--- config.mk ---
export PLATFORM = ihp-sg13g2
export DESIGN_NAME = rnn_param_loader
export DESIGN_NICKNAME = d
export VERILOG_FILES = /design/src/rtl/rnn_pkg.sv /design/src/rtl/rnn_loader_fetch.sv /design/src/rtl/rnn_param_loader.sv
export SDC_FILE = /design/constraint.sdc
export NUM_CORES = 1
export LEC_CHECK = 0
export BUFFER_PORTS_ARGS = -buffer_cell sg13g2_buf_2
export CAP_MARGIN = 10
export CORE_ASPECT_RATIO = 1.2
export CORE_UTILIZATION = 46
export CTS_BUF_LIST = sg13g2_buf_4
export CTS_CLUSTER_SIZE = 7
export DETAILED_ROUTE_END_ITERATION = 10
export GPL_ROUTABILITY_DRIVEN = 0
export PLACE_DENSITY_LB_ADDON = 0.2
export SLEW_MARGIN = 15
export SYNTH_ARGS = -nofsm -noshare
export SYNTH_HDL_FRONTEND = slang
export SYNTH_SLANG_ARGS = --single-unit
--- constraint.sdc ---
create_clock -name clk -period 2.11 [get_ports clk]
set_input_delay 0.633 -clock clk [delete_from_list [all_inputs] [get_ports clk]]
set_output_delay 0.633 -clock clk [all_outputs]
set_load 0.01 [all_outputs]
--- src/rtl/rnn_pkg.sv ---
`default_nettype none
// +--------------------------------------------------------------------+
// | rnn_pkg : shared types and constants for the RNN parameter loader   |
// | Revision: 1.0                                                       |
// +--------------------------------------------------------------------+
package rnn_pkg;

    typedef enum logic [3:0] {
        S_IDLE,
        S_HDR_REQ,
        S_HDR_WAIT,
        S_DECODE,
        S_PAY_REQ,
        S_PAY_WAIT,
        S_PUSH,
        S_FINISH,
        S_ACC_GO,
        S_DONE,
        S_ERR
    } loader_state_e;

    localparam logic [31:0] RNN_A_CTRL  = 32'd0;
    localparam logic [31:0] RNN_A_INPUT = 32'd1;
    localparam logic [31:0] RNN_A_REC0  = 32'd2;
    localparam logic [31:0] RNN_A_REC1  = 32'd3;
    localparam logic [31:0] RNN_A_RBIAS = 32'd4;
    localparam logic [31:0] RNN_A_DENSE = 32'd5;
    localparam logic [31:0] RNN_A_DBIAS = 32'd6;

    localparam logic [1:0] CSR_CTRL   = 2'd0;
    localparam logic [1:0] CSR_BASE   = 2'd1;
    localparam logic [1:0] CSR_STATUS = 2'd2;
    localparam logic [1:0] CSR_COUNT  = 2'd3;

    localparam int CTRL_START = 0;
    localparam int CTRL_ABORT = 1;

    localparam int ST_BUSY    = 0;
    localparam int ST_DONE    = 1;
    localparam int ST_ERR     = 2;
    localparam int ST_ABORTED = 3;

    function automatic logic target_valid(input logic [2:0] t);
        return (t >= RNN_A_INPUT[2:0]) && (t <= RNN_A_DBIAS[2:0]);
    endfunction

endpackage
`default_nettype wire

--- src/rtl/rnn_loader_fetch.sv ---
`default_nettype none
// +--------------------------------------------------------------------+
// | rnn_loader_fetch : single-outstanding read master with address     |
// | counter, wrap detect and captured read word.  Revision: 1.0         |
// +--------------------------------------------------------------------+
module rnn_loader_fetch #(
    parameter int ADDR_W     = 32,
    parameter int WORD_BYTES = 4
) (
    input  logic              clk,
    input  logic              rst_n,
    input  logic              load_i,
    input  logic [ADDR_W-1:0] base_i,
    input  logic              req_i,
    output logic [ADDR_W-1:0] m_addr,
    output logic              m_read,
    input  logic              m_waitrequest,
    input  logic [31:0]       m_readdata,
    input  logic              m_readdatavalid,
    output logic              accept_o,
    output logic              wrap_o,
    output logic [31:0]       word_o,
    output logic              valid_o
);

    logic [ADDR_W-1:0] addr_q;
    logic              wrap_q;
    logic              pend_q;
    logic [31:0]       word_q;
    logic [ADDR_W:0]   w_next;

    assign w_next   = {1'b0, addr_q} + (ADDR_W+1)'(WORD_BYTES);
    // A wrapped address is never put on the bus; the owner sees wrap_o instead.
    assign m_read   = req_i && !wrap_q && !pend_q;
    assign accept_o = m_read && !m_waitrequest;
    assign valid_o  = pend_q && m_readdatavalid;
    assign wrap_o   = wrap_q;
    assign m_addr   = addr_q;
    assign word_o   = word_q;

    always_ff @(posedge clk) begin
        if (!rst_n) begin
            addr_q <= '0;
            wrap_q <= 1'b0;
            pend_q <= 1'b0;
            word_q <= '0;
        end else begin
            if (load_i) begin
                addr_q <= base_i;
                wrap_q <= 1'b0;
            end else if (accept_o) begin
                addr_q <= w_next[ADDR_W-1:0];
                wrap_q <= w_next[ADDR_W];
            end
            if (accept_o) begin
                pend_q <= 1'b1;
            end else if (valid_o) begin
                pend_q <= 1'b0;
            end
            if (valid_o) begin
                word_q <= m_readdata;
            end
        end
    end

endmodule
`default_nettype wire

--- src/rtl/rnn_param_loader.sv ---
`default_nettype none
// +--------------------------------------------------------------------+
// | rnn_param_loader : walks a parameter table in memory and replays it |
// | as accelerator register writes. Option: RNN_LOADER_AUTOSTART_EN     |
// | Revision: 1.0                                                       |
// +--------------------------------------------------------------------+
module rnn_param_loader
    import rnn_pkg::*;
#(
    parameter int ADDR_W     = 32,
    parameter int MAX_WORDS  = 1024,
    parameter int WORD_BYTES = 4
) (
    input  logic              clk,
    input  logic              rst_n,
    input  logic              s_read,
    input  logic              s_write,
    input  logic [1:0]        s_addr,
    input  logic [31:0]       s_wrdata,
    output logic [31:0]       s_rddata,
    output logic [ADDR_W-1:0] m_addr,
    output logic              m_read,
    input  logic              m_waitrequest,
    input  logic [31:0]       m_readdata,
    input  logic              m_readdatavalid,
    output logic              r_write,
    output logic [31:0]       r_addr,
    output logic [31:0]       r_data,
    output logic              irq
);

    loader_state_e     state_q, state_d;
    logic [15:0]       remain_q;
    logic [2:0]        target_q;
    logic [31:0]       count_q;
    logic [ADDR_W-1:0] base_q;
    logic              aborted_q;
    logic              abort_pend_q;
    logic [31:0]       rddata_q;

    logic        w_busy, w_ctrl_wr, w_launch, w_abort_now, w_abort;
    logic        w_req, w_accept, w_wrap, w_valid, w_push, w_go;
    logic [31:0] w_word, w_status;

    assign w_busy      = !(state_q == S_IDLE || state_q == S_DONE || state_q == S_ERR);
    assign w_ctrl_wr   = s_write && (s_addr == CSR_CTRL);
    assign w_launch    = w_ctrl_wr && !w_busy && s_wrdata[CTRL_START] && !s_wrdata[CTRL_ABORT];
    assign w_abort_now = w_ctrl_wr && w_busy && s_wrdata[CTRL_ABORT];
    assign w_abort     = w_abort_now || abort_pend_q;
    assign w_req       = (state_q == S_HDR_REQ) || (state_q == S_PAY_REQ);
    assign w_status    = {28'd0, aborted_q, state_q == S_ERR, state_q == S_DONE, w_busy};

    rnn_loader_fetch #(
        .ADDR_W     (ADDR_W),
        .WORD_BYTES (WORD_BYTES)
    ) u_fetch (
        .clk             (clk),
        .rst_n           (rst_n),
        .load_i          (w_launch),
        .base_i          (base_q),
        .req_i           (w_req),
        .m_addr          (m_addr),
        .m_read          (m_read),
        .m_waitrequest   (m_waitrequest),
        .m_readdata      (m_readdata),
        .m_readdatavalid (m_readdatavalid),
        .accept_o        (w_accept),
        .wrap_o          (w_wrap),
        .word_o          (w_word),
        .valid_o         (w_valid)
    );

    always_comb begin
        state_d = state_q;
        w_push  = 1'b0;
        w_go    = 1'b0;
        case (state_q)
            S_IDLE: if (w_launch) state_d = S_HDR_REQ;
            S_HDR_REQ, S_PAY_REQ: begin
                // An accepted read must complete before an abort can take effect.
                if (w_wrap)        state_d = S_ERR;
                else if (w_accept) state_d = (state_q == S_HDR_REQ) ? S_HDR_WAIT : S_PAY_WAIT;
                else if (w_abort)  state_d = S_ERR;
            end
            S_HDR_WAIT, S_PAY_WAIT: begin
                if (w_valid) begin
                    if (w_abort)                  state_d = S_ERR;
                    else if (state_q == S_HDR_WAIT) state_d = S_DECODE;
                    else                          state_d = S_PUSH;
                end
            end
            S_DECODE: begin
                if (w_abort)                            state_d = S_ERR;
                else if (w_word[31:16] == 16'd0)        state_d = S_FINISH;
                else if (!target_valid(w_word[2:0]))    state_d = S_ERR;
                else if (count_q >= 32'(MAX_WORDS))     state_d = S_ERR;
                else                                    state_d = S_PAY_REQ;
            end
            S_PUSH: begin
                if (w_abort) begin
                    state_d = S_ERR;
                end else begin
                    w_push = 1'b1;
                    if (remain_q == 16'd1)                    state_d = S_HDR_REQ;
                    else if (count_q + 32'd1 >= 32'(MAX_WORDS)) state_d = S_ERR;
                    else                                      state_d = S_PAY_REQ;
                end
            end
            S_FINISH: begin
                if (w_abort) state_d = S_ERR;
                else begin
`ifdef RNN_LOADER_AUTOSTART_EN
                    state_d = S_ACC_GO;
`else
                    state_d = S_DONE;
`endif
                end
            end
            S_ACC_GO: begin
                if (w_abort) state_d = S_ERR;
                else begin
                    w_go    = 1'b1;
                    state_d = S_DONE;
                end
            end
            S_DONE, S_ERR: begin
                if (w_launch)       state_d = S_HDR_REQ;
                else if (w_ctrl_wr) state_d = S_IDLE;
            end
            default: state_d = S_IDLE;
        endcase
    end

    assign r_write  = w_push || w_go;
    assign r_addr   = w_push ? {29'd0, target_q} : RNN_A_CTRL;
    assign r_data   = w_push ? w_word : 32'd0;
    assign irq      = (state_q == S_DONE) || (state_q == S_ERR);
    assign s_rddata = rddata_q;

    always_ff @(posedge clk) begin
        if (!rst_n) begin
            state_q      <= S_IDLE;
            remain_q     <= '0;
            target_q     <= '0;
            count_q      <= '0;
            base_q       <= '0;
            aborted_q    <= 1'b0;
            abort_pend_q <= 1'b0;
            rddata_q     <= '0;
        end else begin
            state_q <= state_d;
            if (s_read) begin
                case (s_addr)
                    CSR_BASE:   rddata_q <= 32'(base_q);
                    CSR_STATUS: rddata_q <= w_status;
                    CSR_COUNT:  rddata_q <= count_q;
                    default:    rddata_q <= 32'd0;
                endcase
            end
            if (s_write && (s_addr == CSR_BASE) && !w_busy) begin
                base_q <= ADDR_W'(s_wrdata);
            end
            if (w_abort_now)                aborted_q <= 1'b1;
            else if (w_ctrl_wr && !w_busy)  aborted_q <= 1'b0;
            abort_pend_q <= (abort_pend_q || w_abort_now) && (state_d != S_ERR);
            if (w_launch)    count_q <= '0;
            else if (w_push) count_q <= count_q + 32'd1;
            if (state_q == S_DECODE) begin
                remain_q <= w_word[31:16];
                target_q <= w_word[2:0];
            end else if (w_push) begin
                remain_q <= remain_q - 16'd1;
            end
        end
    end

endmodule
`default_nettype wire
==> results of run 1 <==
==> final cells by class <==
class / count / share of cell area, %
clock buffers: 49 / 3.158
clock inverters: 5 / 0.1208
inverters: 26 / 0.6283
multi-input cells: 847 / 36.81
flip-flops and latches: 187 / 40.70
tie cells: 216 / 6.960
repair buffers: 302 / 11.62
==> metrics by stage <==
stage	TNS [ns]	worst slack, ns
2_1_floorplan	-0.3463	-0.01181
3_3_place_gp	0	0.06493
3_5_place_dp	0	0.03942
4_1_cts	0	0.01240
5_1_grt	-0.3330	-0.02214
6_report	0	0.07327
==> critical path, stage by stage (launching register included) <==
cell and delay, ns:
dfrbpq_2 0.23, buf_1 0.10, buf_1 0.07, buf_1 0.15, nand2_1 0.10, nor2b_1 0.10
nor3_2 0.13, buf_2 0.12
==> layout by cell type (no fill, tap or decap), types with 7 or more instances in the layout <==
| cell type | n |
|---|---|
| tiehi | 187 |
| buf_2 | 187 |
| dfrbpq_1 | 184 |
| nand2_1 | 153 |
| a21oi_1 | 125 |
| buf_1 | 108 |
| nor2_1 | 107 |
| and2_1 | 56 |
| buf_4 | 52 |
| a22oi_1 | 49 |
| o21ai_1 | 48 |
| nand2b_1 | 40 |
| xor2_1 | 36 |
| nand3_1 | 36 |
| inv_1 | 31 |
| mux2_1 | 31 |
| tielo | 29 |
| nand4_1 | 28 |
| nor3_1 | 23 |
| nor4_1 | 16 |
| xnor2_1 | 13 |
| and3_1 | 12 |
| a221oi_1 | 12 |
| nor2b_1 | 10 |
| nand3b_1 | 8 |
| a21o_1 | 7 |
==> synthesized netlist by cell type, drive strengths merged <==
cell    count
and3       12
tielo       1
tiehi       1
nor2      109
nor4       22
nand2b     41
xor2       36
inv        26
and2       56
nand4      28
xnor2      13
dfrbpq    187
a21o        7
or2         6
nand2     154
and4        5
buf       131
mux2       31
nor2b      12
or4         2
o21ai      48
a21oi     128
a22oi      49
nand3b      8
nand3      36
nor3       28
a221oi     12
or3         4
==> cell families (layout without fill, tap and decap cells) <==
family	Yosys count	after routing	share of synthesized area [%]
muxes	31	31	3.009
buffers and inverters	157	382	6.707
other	2	216	0.07765
and+or+nand+nor	523	523	24.55
DFF	187	187	49.01
xor gates and xnor gates	49	49	3.805
AOI/OAI and AO/OA	244	244	12.85
==> per-layer routing <==
| metal | wire length [um] | GRT usage (%) | share of wire, % | up-vias |
|---|---|---|---|---|
| Metal1 | - | - | - | 4863 |
| Metal2 | 23230 | 26.01 | 55 | 4251 |
| Metal3 | 17330 | 14.18 | 41 | 221 |
| Metal4 | 1437 | 0.3376 | 3.4 | 0 |
| Metal5 | 0 | 0 | 0 | - |
==> registers in the layout, summed over array words and instances (netlist names) <==
name,cells
u_fetch.wrap_o,1
state_q,4
abort_pend_q,1
u_fetch.word_o,32
target_q,3
u_fetch.m_addr,32
base_q,32
remain_q,16
aborted_q,1
count_q,32
u_fetch.pend_q,1
s_rddata,32
==> timing repair <==
action | CTS | global route
setup buffers | 3 | 7
endpoints found under the hold margin | 0 | 0
setup endpoints to repair | 36 | 34
gates resized for setup | 6 | 11
pin swaps | 1 | 3
==> power groups by stage <==
| stage | clock [mW] | combinational (mW) | sequential [mW] |
|---|---|---|---|
| floorplan | 0 | 0.181 | 4.90 |
| global placement | 0 | 0.277 | 4.91 |
| detailed placement | 0 | 0.278 | 4.91 |
| CTS | 1.74 | 0.280 | 4.85 |
| global route | 1.89 | 0.324 | 4.85 |
| finish | 1.71 | 0.291 | 4.85 |
==> path summary, 6_finish.rpt <==
path                   endpoint  slack, ns         startpoint
min reg2reg   u_fetch.m_addr[0]       0.31  u_fetch.m_addr[0]
max reg2reg  u_fetch.m_addr[19]       0.43  u_fetch.m_addr[3]
max                     r_write       0.07         state_q[1]
min           u_fetch.m_addr[0]       0.31  u_fetch.m_addr[0]
==> flow_metrics.tcl, run 1 <==
set metrics [dict create \
    outcome "finished with violations" \
    violations "fanout limit" \
    seq_power_share_pct 70.8 \
    drt_iter0_drc 605 \
    via_per_inst 5.720 \
    num_rows 58 \
    taps 0 \
    antenna_left 0 \
    grt_max_degree 17 \
    num_io_pins 203 \
    finalNonFillerCells 1632 \
    clock_skew_ns 0.01140 \
    arrival_ns 1.40 \
    internal_power_mw 5.791 \
    design_area_um2 22520 \
    yosysTopAreaCellShare_pct 49.01 \
    first_pass_iters 4 \
    finalCritPeriodShare_pct 96.53 \
    ys_top_cells_by_area "dfrbpq_1 49%, a21oi_1 6.1%, nand2_1 5.9%" \
    ys_warn_count 1 \
    rr_worst_depth 6 \
    required_ns 1.48 \
    antenna_found_initial 0 \
    seq_area_frac_synth_pct 49.01 \
    rsz0062_at_grt "true" \
    drc 0 \
    clkSinkCount 187 \
    fp.dieH_um 255.8 \
    power-per-cell-area_nw_per_um2 304.2 \
    slew_violations 0 \
    tightest_slew_ns 0.3273 \
    ys_ff_latch 187 \
    cts_buffer_depth 3 \
    p_switching_mw 1.060 \
    hold_buffers 0 \
    ir_drop_mv 3.740 \
    clock.fmax_mhz 491.0 \
    dieArea_um2 56040 \
    grt_use_total_pct 9.805 \
    path_clk_slew_ns 0.05 \
    pwr-share-clk_pct 25.0 \
    vias 9335 \
    wirelength_mm 41.99 \
    clk-insertion-delay-late_ns 0.40 \
    drv_fanout 1 \
    synth.avg_cell_area_um2 15.67 \
    multiInputGateArea_um2 8292 \
    core_um2 40200 \
    start_kind "flop" \
    fin_util_pct 56.03 \
    min_period_ns 2.037 \
    place_inst 1568 \
    grt_pass1_vias 9172 \
    wl_per_cell_um 25.73 \
    min_path_cells 2 \
    fillers 2328 \
    grt_pass1_wl_mm 63.41 \
    cts_buffers 49 \
    synth_area_um2 18700 \
    cp_max_fo 7 \
    hold_path.class "flop to flop" \
    relSlewSlack_pct 86.95 \
    maxCapViolations 0 \
    worst_hold_slack_ns 0.3067 \
    p_leak_nw 1182 \
    crit_type "flop to primary output" \
    synth_cells 1193 \
    critPathCaptureType "primary output" \
    fin_nets 1701 \
    combPwrFrac_pct 4.2 \
    drive_gt1_share_pct 16.30 \
    cts_tree "built" \
    total_power_mw 6.852 \
    timing_hold_violations_final 0 \
    fp.dieW_um 219.0 \
    diodes 0 \
    yosysTopAreaCell "dfrbpq_1" \
    cts_root_buffer "buf_4" \
    synthDistinctLibCells 37 \
    swShare_pct 15.47 \
    dpl_cell_area_um2 21640 \
    setup_viol 0 \
    htreeDepth 5 \
    seq_area_um2 9166 \
    io_buffers 173 \
    start_util_pct 46.51 \
    grt-ovfl-total 0 \
    area_growth_pct 20.48 \
    hpwl_mm 33.76 \
]
Power figures use the tool's default switching activity.
==> run 2: changes to the inputs <==
--- a/config.mk
+++ b/config.mk
@@ -8,6 +8,8 @@
 export BUFFER_PORTS_ARGS = -buffer_cell sg13g2_buf_2
 export CAP_MARGIN = 10
+export CELL_PAD_IN_SITES_DETAIL_PLACEMENT = 0
+export CELL_PAD_IN_SITES_GLOBAL_PLACEMENT = 2
 export CORE_ASPECT_RATIO = 1.2
-export CORE_UTILIZATION = 46
+export CORE_UTILIZATION = 34
 export CTS_BUF_LIST = sg13g2_buf_4
 export CTS_CLUSTER_SIZE = 7
==> constraint.sdc (replaced) <==
create_clock -name clk -period 2.11 [get_ports clk]
set_input_delay 0.1055 -clock clk [delete_from_list [all_inputs] [get_ports clk]]
set_output_delay 0.1055 -clock clk [all_outputs]
set_load 0.01 [all_outputs]
==> run 2 against run 1 <==
Against the previous run:
- the flow still finishes with violations (fanout limit)
- largest cell class unchanged
- critical path type unchanged
- worst setup slack gained 0.15 ns
- design area rose by 3.7%
- highest routed layer unchanged
- die area up 30%
==> flow_metrics.tcl, run 2 (synthesis results as in run 1) <==
set metrics [dict create \
    start_util_pct 34.56 \
    dieArea_um2 72690 \
    first_pass_iters 4 \
    num_rows 67 \
    seq_power_share_pct 69.6 \
    via_per_inst 5.544 \
    rsz0062_at_grt "false" \
    start_kind "flop" \
    critPathCaptureType "primary output" \
    critPathMostFrequentCell "buf_2" \
    antenna_found_initial 0 \
    fillers 3451 \
    hpwl_mm 36.86 \
    diodes 0 \
    wirelength_mm 46.16 \
    crit_type "flop to primary output" \
    internal_power_mw 5.851 \
    antenna_left 0 \
    grt_pass1_wl_mm 68.57 \
    clock_skew_ns 0.01197 \
    timing_hold_violations_final 0 \
    cts_buffer_depth 3 \
    setup_viol 0 \
    htreeDepth 5 \
    min_period_ns 1.886 \
    clkSinkCount 187 \
    maxCapViolations 0 \
    taps 0 \
    metal3_length_mm 18.44 \
    ir_drop_mv 5.071 \
    io_buffers 173 \
    required_ns 2.00 \
    combPwrFrac_pct 5.2 \
    drt_iter0_drc 383 \
    p_leak_nw 1997 \
    path_cells "nor2b_1, nand2_2, nor2_2, buf_2, buf_2, buf_1, and2_1, buf_2" \
    tightest_slew_ns 0.3428 \
    crit_family "simple AND/OR/NAND/NOR gates" \
    drive_gt1_share_pct 14.59 \
    swShare_pct 15.98 \
    grt_max_degree 17 \
    crit_path_max_incr_delay_ns 0.25 \
    total_power_mw 6.966 \
    grt_use_total_pct 8.278 \
    path_clk_slew_ns 0.05 \
    arrival_ns 1.78 \
    area_growth_pct 24.99 \
    finalCritPeriodShare_pct 89.39 \
    cts_root_buffer "buf_4" \
    setup_tns_ns 0 \
    top_layer "Metal4" \
    clock.fmax_mhz 530.2 \
    outcome "finished with violations" \
    relSlewSlack_pct 86.33 \
    place_inst 1556 \
    p_switching_mw 1.113 \
    crit_buf_inv 4 \
    crit_slowest_cell "nor2b_1" \
    slew_violations 0 \
    clk-insertion-delay-late_ns 0.41 \
    num_io_pins 203 \
    wl_per_cell_um 27.49 \
    hold_path.class "input pin to flop" \
    metal4RoutedLength_um 956 \
    power-per-cell-area_nw_per_um2 298.1 \
    final_cell_mix "187 x dfrbpq_1, 187 x tiehi, 180 x buf_2" \
    cts_buffers 49 \
    drc 0 \
    vias 9308 \
    cp_max_fo 8 \
    cts_tree "built" \
    ff2ff_setup_slack_ns 0.38 \
    finalNonFillerCells 1679 \
    grt-ovfl-total 0 \
    drv_fanout 1 \
    fin_nets 1748 \
    grt_pass1_vias 9475 \
    fp.dieH_um 291.9 \
    wirelength_metal2_mm 26.77 \
    core_um2 54100 \
    pwr-share-clk_pct 25.2 \
    fp.dieW_um 249.1 \
    violations "fanout limit" \
]
## run 2: cell types whose count changed in the layout (fill, tap and decap cells not counted), moves of 2 or more
cell           previous run  this run
nor2b_2                   2         0
buf_1                   108       100
dlygate4sd3_1             0        68
buf_4                    52        49
dfrbpq_1                184       187
dfrbpq_2                  3         0
buf_8                     4         1
buf_2                   187       180
nor2b_1                  10        12
## run 2: through the flow
stage	hold slack (ns)	util (%)	area (um2)	setup WS, ns
CTS	0.05917	43.18	23360	0.02472
detailed placement	0.2770	39.77	21510	0.3903
global route	0.04702	43.20	23370	0.01457
floorplan	0.2094	-	20250	0.7199
finish	0.08716	43.20	23370	0.2239
global placement	0.2786	39.77	21510	0.4199
## run 2: power groups by stage
stage               registers [mW]  clock network [mW]  logic, mW
floorplan                     4.90                   0      0.181
global placement              4.92                   0      0.283
detailed placement            4.92                   0      0.284
CTS                           4.85                1.81      0.361
global route                  4.84                1.97      0.407
finish                        4.85                1.75      0.365
## run 2: repair_timing
item,CTS,global route
setup buffers,0,1
hold buffers,68,0
endpoints found under the hold margin,69,0
setup endpoints to repair,0,16
gates resized for setup,0,0
## run 2: routing by layer
| metal | track usage [%] | vias to the layer above |
|---|---|---|
| Metal1 | - | 4960 |
| Metal2 | 22.09 | 4224 |
| Metal5 | 0 | - |
| Metal4 | 0 | 0 |
| Metal3 | 12.02 | 124 |
## run 2: path summary, 6_finish.rpt
kind                                         from            endpoint  cells after the start
worst max-delay path                   state_q[2]          r_data[24]                      8
worst min-delay path                    s_addr[1]           aborted_q                      3
worst max register to register  u_fetch.m_addr[2]  u_fetch.m_addr[22]                      6
worst min register to register  u_fetch.word_o[5]   u_fetch.word_o[5]                      2
## run 2: final cells by class
| class | count | area, um2 | share of cell area, % |
|---|---|---|---|
| Inverter | 26 | 141.5 | 0.6056 |
| Sequential cell | 187 | 9161 | 39.20 |
| Tie cell | 216 | 1568 | 6.709 |
| Clock inverter | 5 | 27.22 | 0.1165 |
| Multi-Input combinational cell | 847 | 8266 | 35.38 |
| Clock buffer | 49 | 711.2 | 3.044 |
| Timing Repair Buffer | 349 | 3493 | 14.95 |
## run 2: worst register-to-register path: cells and delay by family (launching register included)
family | cells | stage delay [ns]
AO/OA/AOI/OAI | 2 | 0.21
flip-flops | 1 | 0.26
AND/OR/NAND/NOR | 4 | 1.13
==> run 3: changes to the inputs <==
- CORE_UTILIZATION: 34 -> 40
- clock period: 2.11 -> 2.3 ns (I/O delays scaled with it)
==> run 3 against run 2 <==
Against the previous run:
- the flow still finishes with violations (fanout limit)
- sequential power is 8.2% lower
- count of clock-buffer cells in the layout stayed put
- first-iteration DRC count is 0.26% higher
- combinational power is 9.3% lower
- critical path depth stayed put
- largest cell class unchanged
- highest routed layer unchanged
==> flow_metrics.tcl, run 3 (synthesis results as in run 1) <==
set metrics [dict create \
    wl_per_cell_um 26.52 \
    antenna_found_initial 0 \
    dieArea_um2 63160 \
    timing.rr.start "state_q[3]" \
    worst_hold_slack_ns 0.03213 \
    drt_iter0_drc 384 \
    wirelength_metal2_mm 25.71 \
    clk-insertion-delay-late_ns 0.40 \
    required_ns 2.18 \
    clock.fmax_mhz 499.4 \
    timing.rr.end "base_q[15]" \
    grt_pass1_wl_mm 67.08 \
    path_clk_slew_ns 0.04 \
    area_growth_pct 24.48 \
    cp-endpoint "r_data[11]" \
    crit_type "flop to primary output" \
    relSlewSlack_pct 84.31 \
    first_pass_iters 4 \
    rr_worst_depth 9 \
    clkSinkCount 187 \
    cts_buffer_depth 3 \
    core_um2 46120 \
    p_leak_nw 1518 \
    tightest_slew_ns 0.3935 \
    hpwl_mm 35.12 \
    ff2ff_setup_slack_ns 0.56 \
    htreeDepth 5 \
    final_cell_mix "187 x dfrbpq_1, 187 x tiehi, 174 x buf_2" \
    cts_buffers 49 \
    cp_max_fo 8 \
    cts_tree "built" \
    fin_nets 1741 \
    min_path_cells 3 \
    start_util_pct 40.54 \
    antenna_left 0 \
    cts_resized 0 \
    metal3_length_mm 17.85 \
    outcome "finished with violations" \
    via_per_inst 5.535 \
    slew_violations 0 \
    taps 0 \
    grt_max_degree 17 \
    power-per-cell-area_nw_per_um2 273.7 \
    violations "fanout limit" \
    arrival_ns 1.89 \
    maxCapViolations 0 \
    grt_use_total_pct 9.252 \
    crit_start "state_q[0]" \
    hold_path.class "input pin to flop" \
    grt_pass1_vias 9512 \
    metal4RoutedLength_um 787 \
    num_rows 62 \
    clock_skew_ns 0.01266 \
    setup_tns_ns 0 \
    io_buffers 173 \
    rsz0062_at_grt "false" \
    min_period_ns 2.002 \
    drive_gt1_share_pct 14.23 \
    fp.dieH_um 271.8 \
    drc 0 \
    grt-ovfl-total 0 \
    critPathCaptureType "primary output" \
    ir_drop_mv 4.522 \
    diodes 0 \
    finalCritPeriodShare_pct 87.06 \
    fp.dieW_um 232.4 \
    start_kind "flop" \
    timing_hold_violations_final 0 \
    vias 9255 \
    wirelength_mm 44.35 \
    num_io_pins 203 \
    setup_viol 0 \
    drv_fanout 1 \
    cts_root_buffer "buf_4" \
]
-- run 3: power by group --
| part | internal (mW) | switching [mW] |
|---|---|---|
| clock | 0.787 | 0.801 |
| combinational | 0.154 | 0.177 |
| sequential | 4.42 | 0.0256 |
| total | 5.36 | 1.00 |
-- run 3: how the worst min path moves through the flow --
stage	start	end	slack [ns]
2_1_floorplan	s_wrdata[31]	base_q[31]	0.22
3_3_place_gp	u_fetch.word_o[9]	u_fetch.word_o[9]	0.29
3_5_place_dp	m_readdata[23]	u_fetch.word_o[23]	0.29
4_1_cts	rst_n	count_q[25]	0.008
5_1_grt	rst_n	count_q[26]	0.007
6_report	rst_n	count_q[25]	0.03
-- run 3: cell type report --
type                            count  area (um2)
Clock buffer                       49       711.2
Tie cell                          216        1568
Sequential cell                   187        9161
Inverter                           26       141.5
Clock inverter                      5       27.22
Fill cell                        2767       22850
Multi-Input combinational cell    847        8266
Timing Repair Buffer              342        3397
-- run 3: repair_timing --
action                                  in CTS  in global routing
setup buffers                                0                  1
hold buffers                                66                  0
endpoints found under the hold margin       69                  0
endpoints found under the setup margin       0                 17
-- run 3: worst max-delay path: stages, from the launching register on --
cell	delay (ns)
dfrbpq_1	0.24
buf_1	0.16
nor2b_1	0.20
nand2_2	0.11
nor2_2	0.18
buf_1	0.21
buf_1	0.19
and2_1	0.13
buf_2	0.09
-- run 3: per-stage QoR --
stage               setup slack [ns]  area (um2)  cells  utilization (%)  total power [mW]
finish                        0.2975       23270   1672            50.46             6.369
global route                 0.08121       23270   1672            50.46             6.584
global placement              0.5593       21450   1551            46.50             4.767
detailed placement            0.5501       21450   1551            46.50             4.767
CTS                           0.1041       23260   1671            50.44             6.399
floorplan                     0.9099       20250   1407                -             4.662
-- run 3: layer usage --
metal | up-vias | share of wire, % | track usage, %
Metal5 | - | 0 | 0
Metal2 | 4181 | 58 | 24.99
Metal4 | 0 | 1.8 | 0
Metal3 | 134 | 40 | 13.36
Metal1 | 4940 | - | -
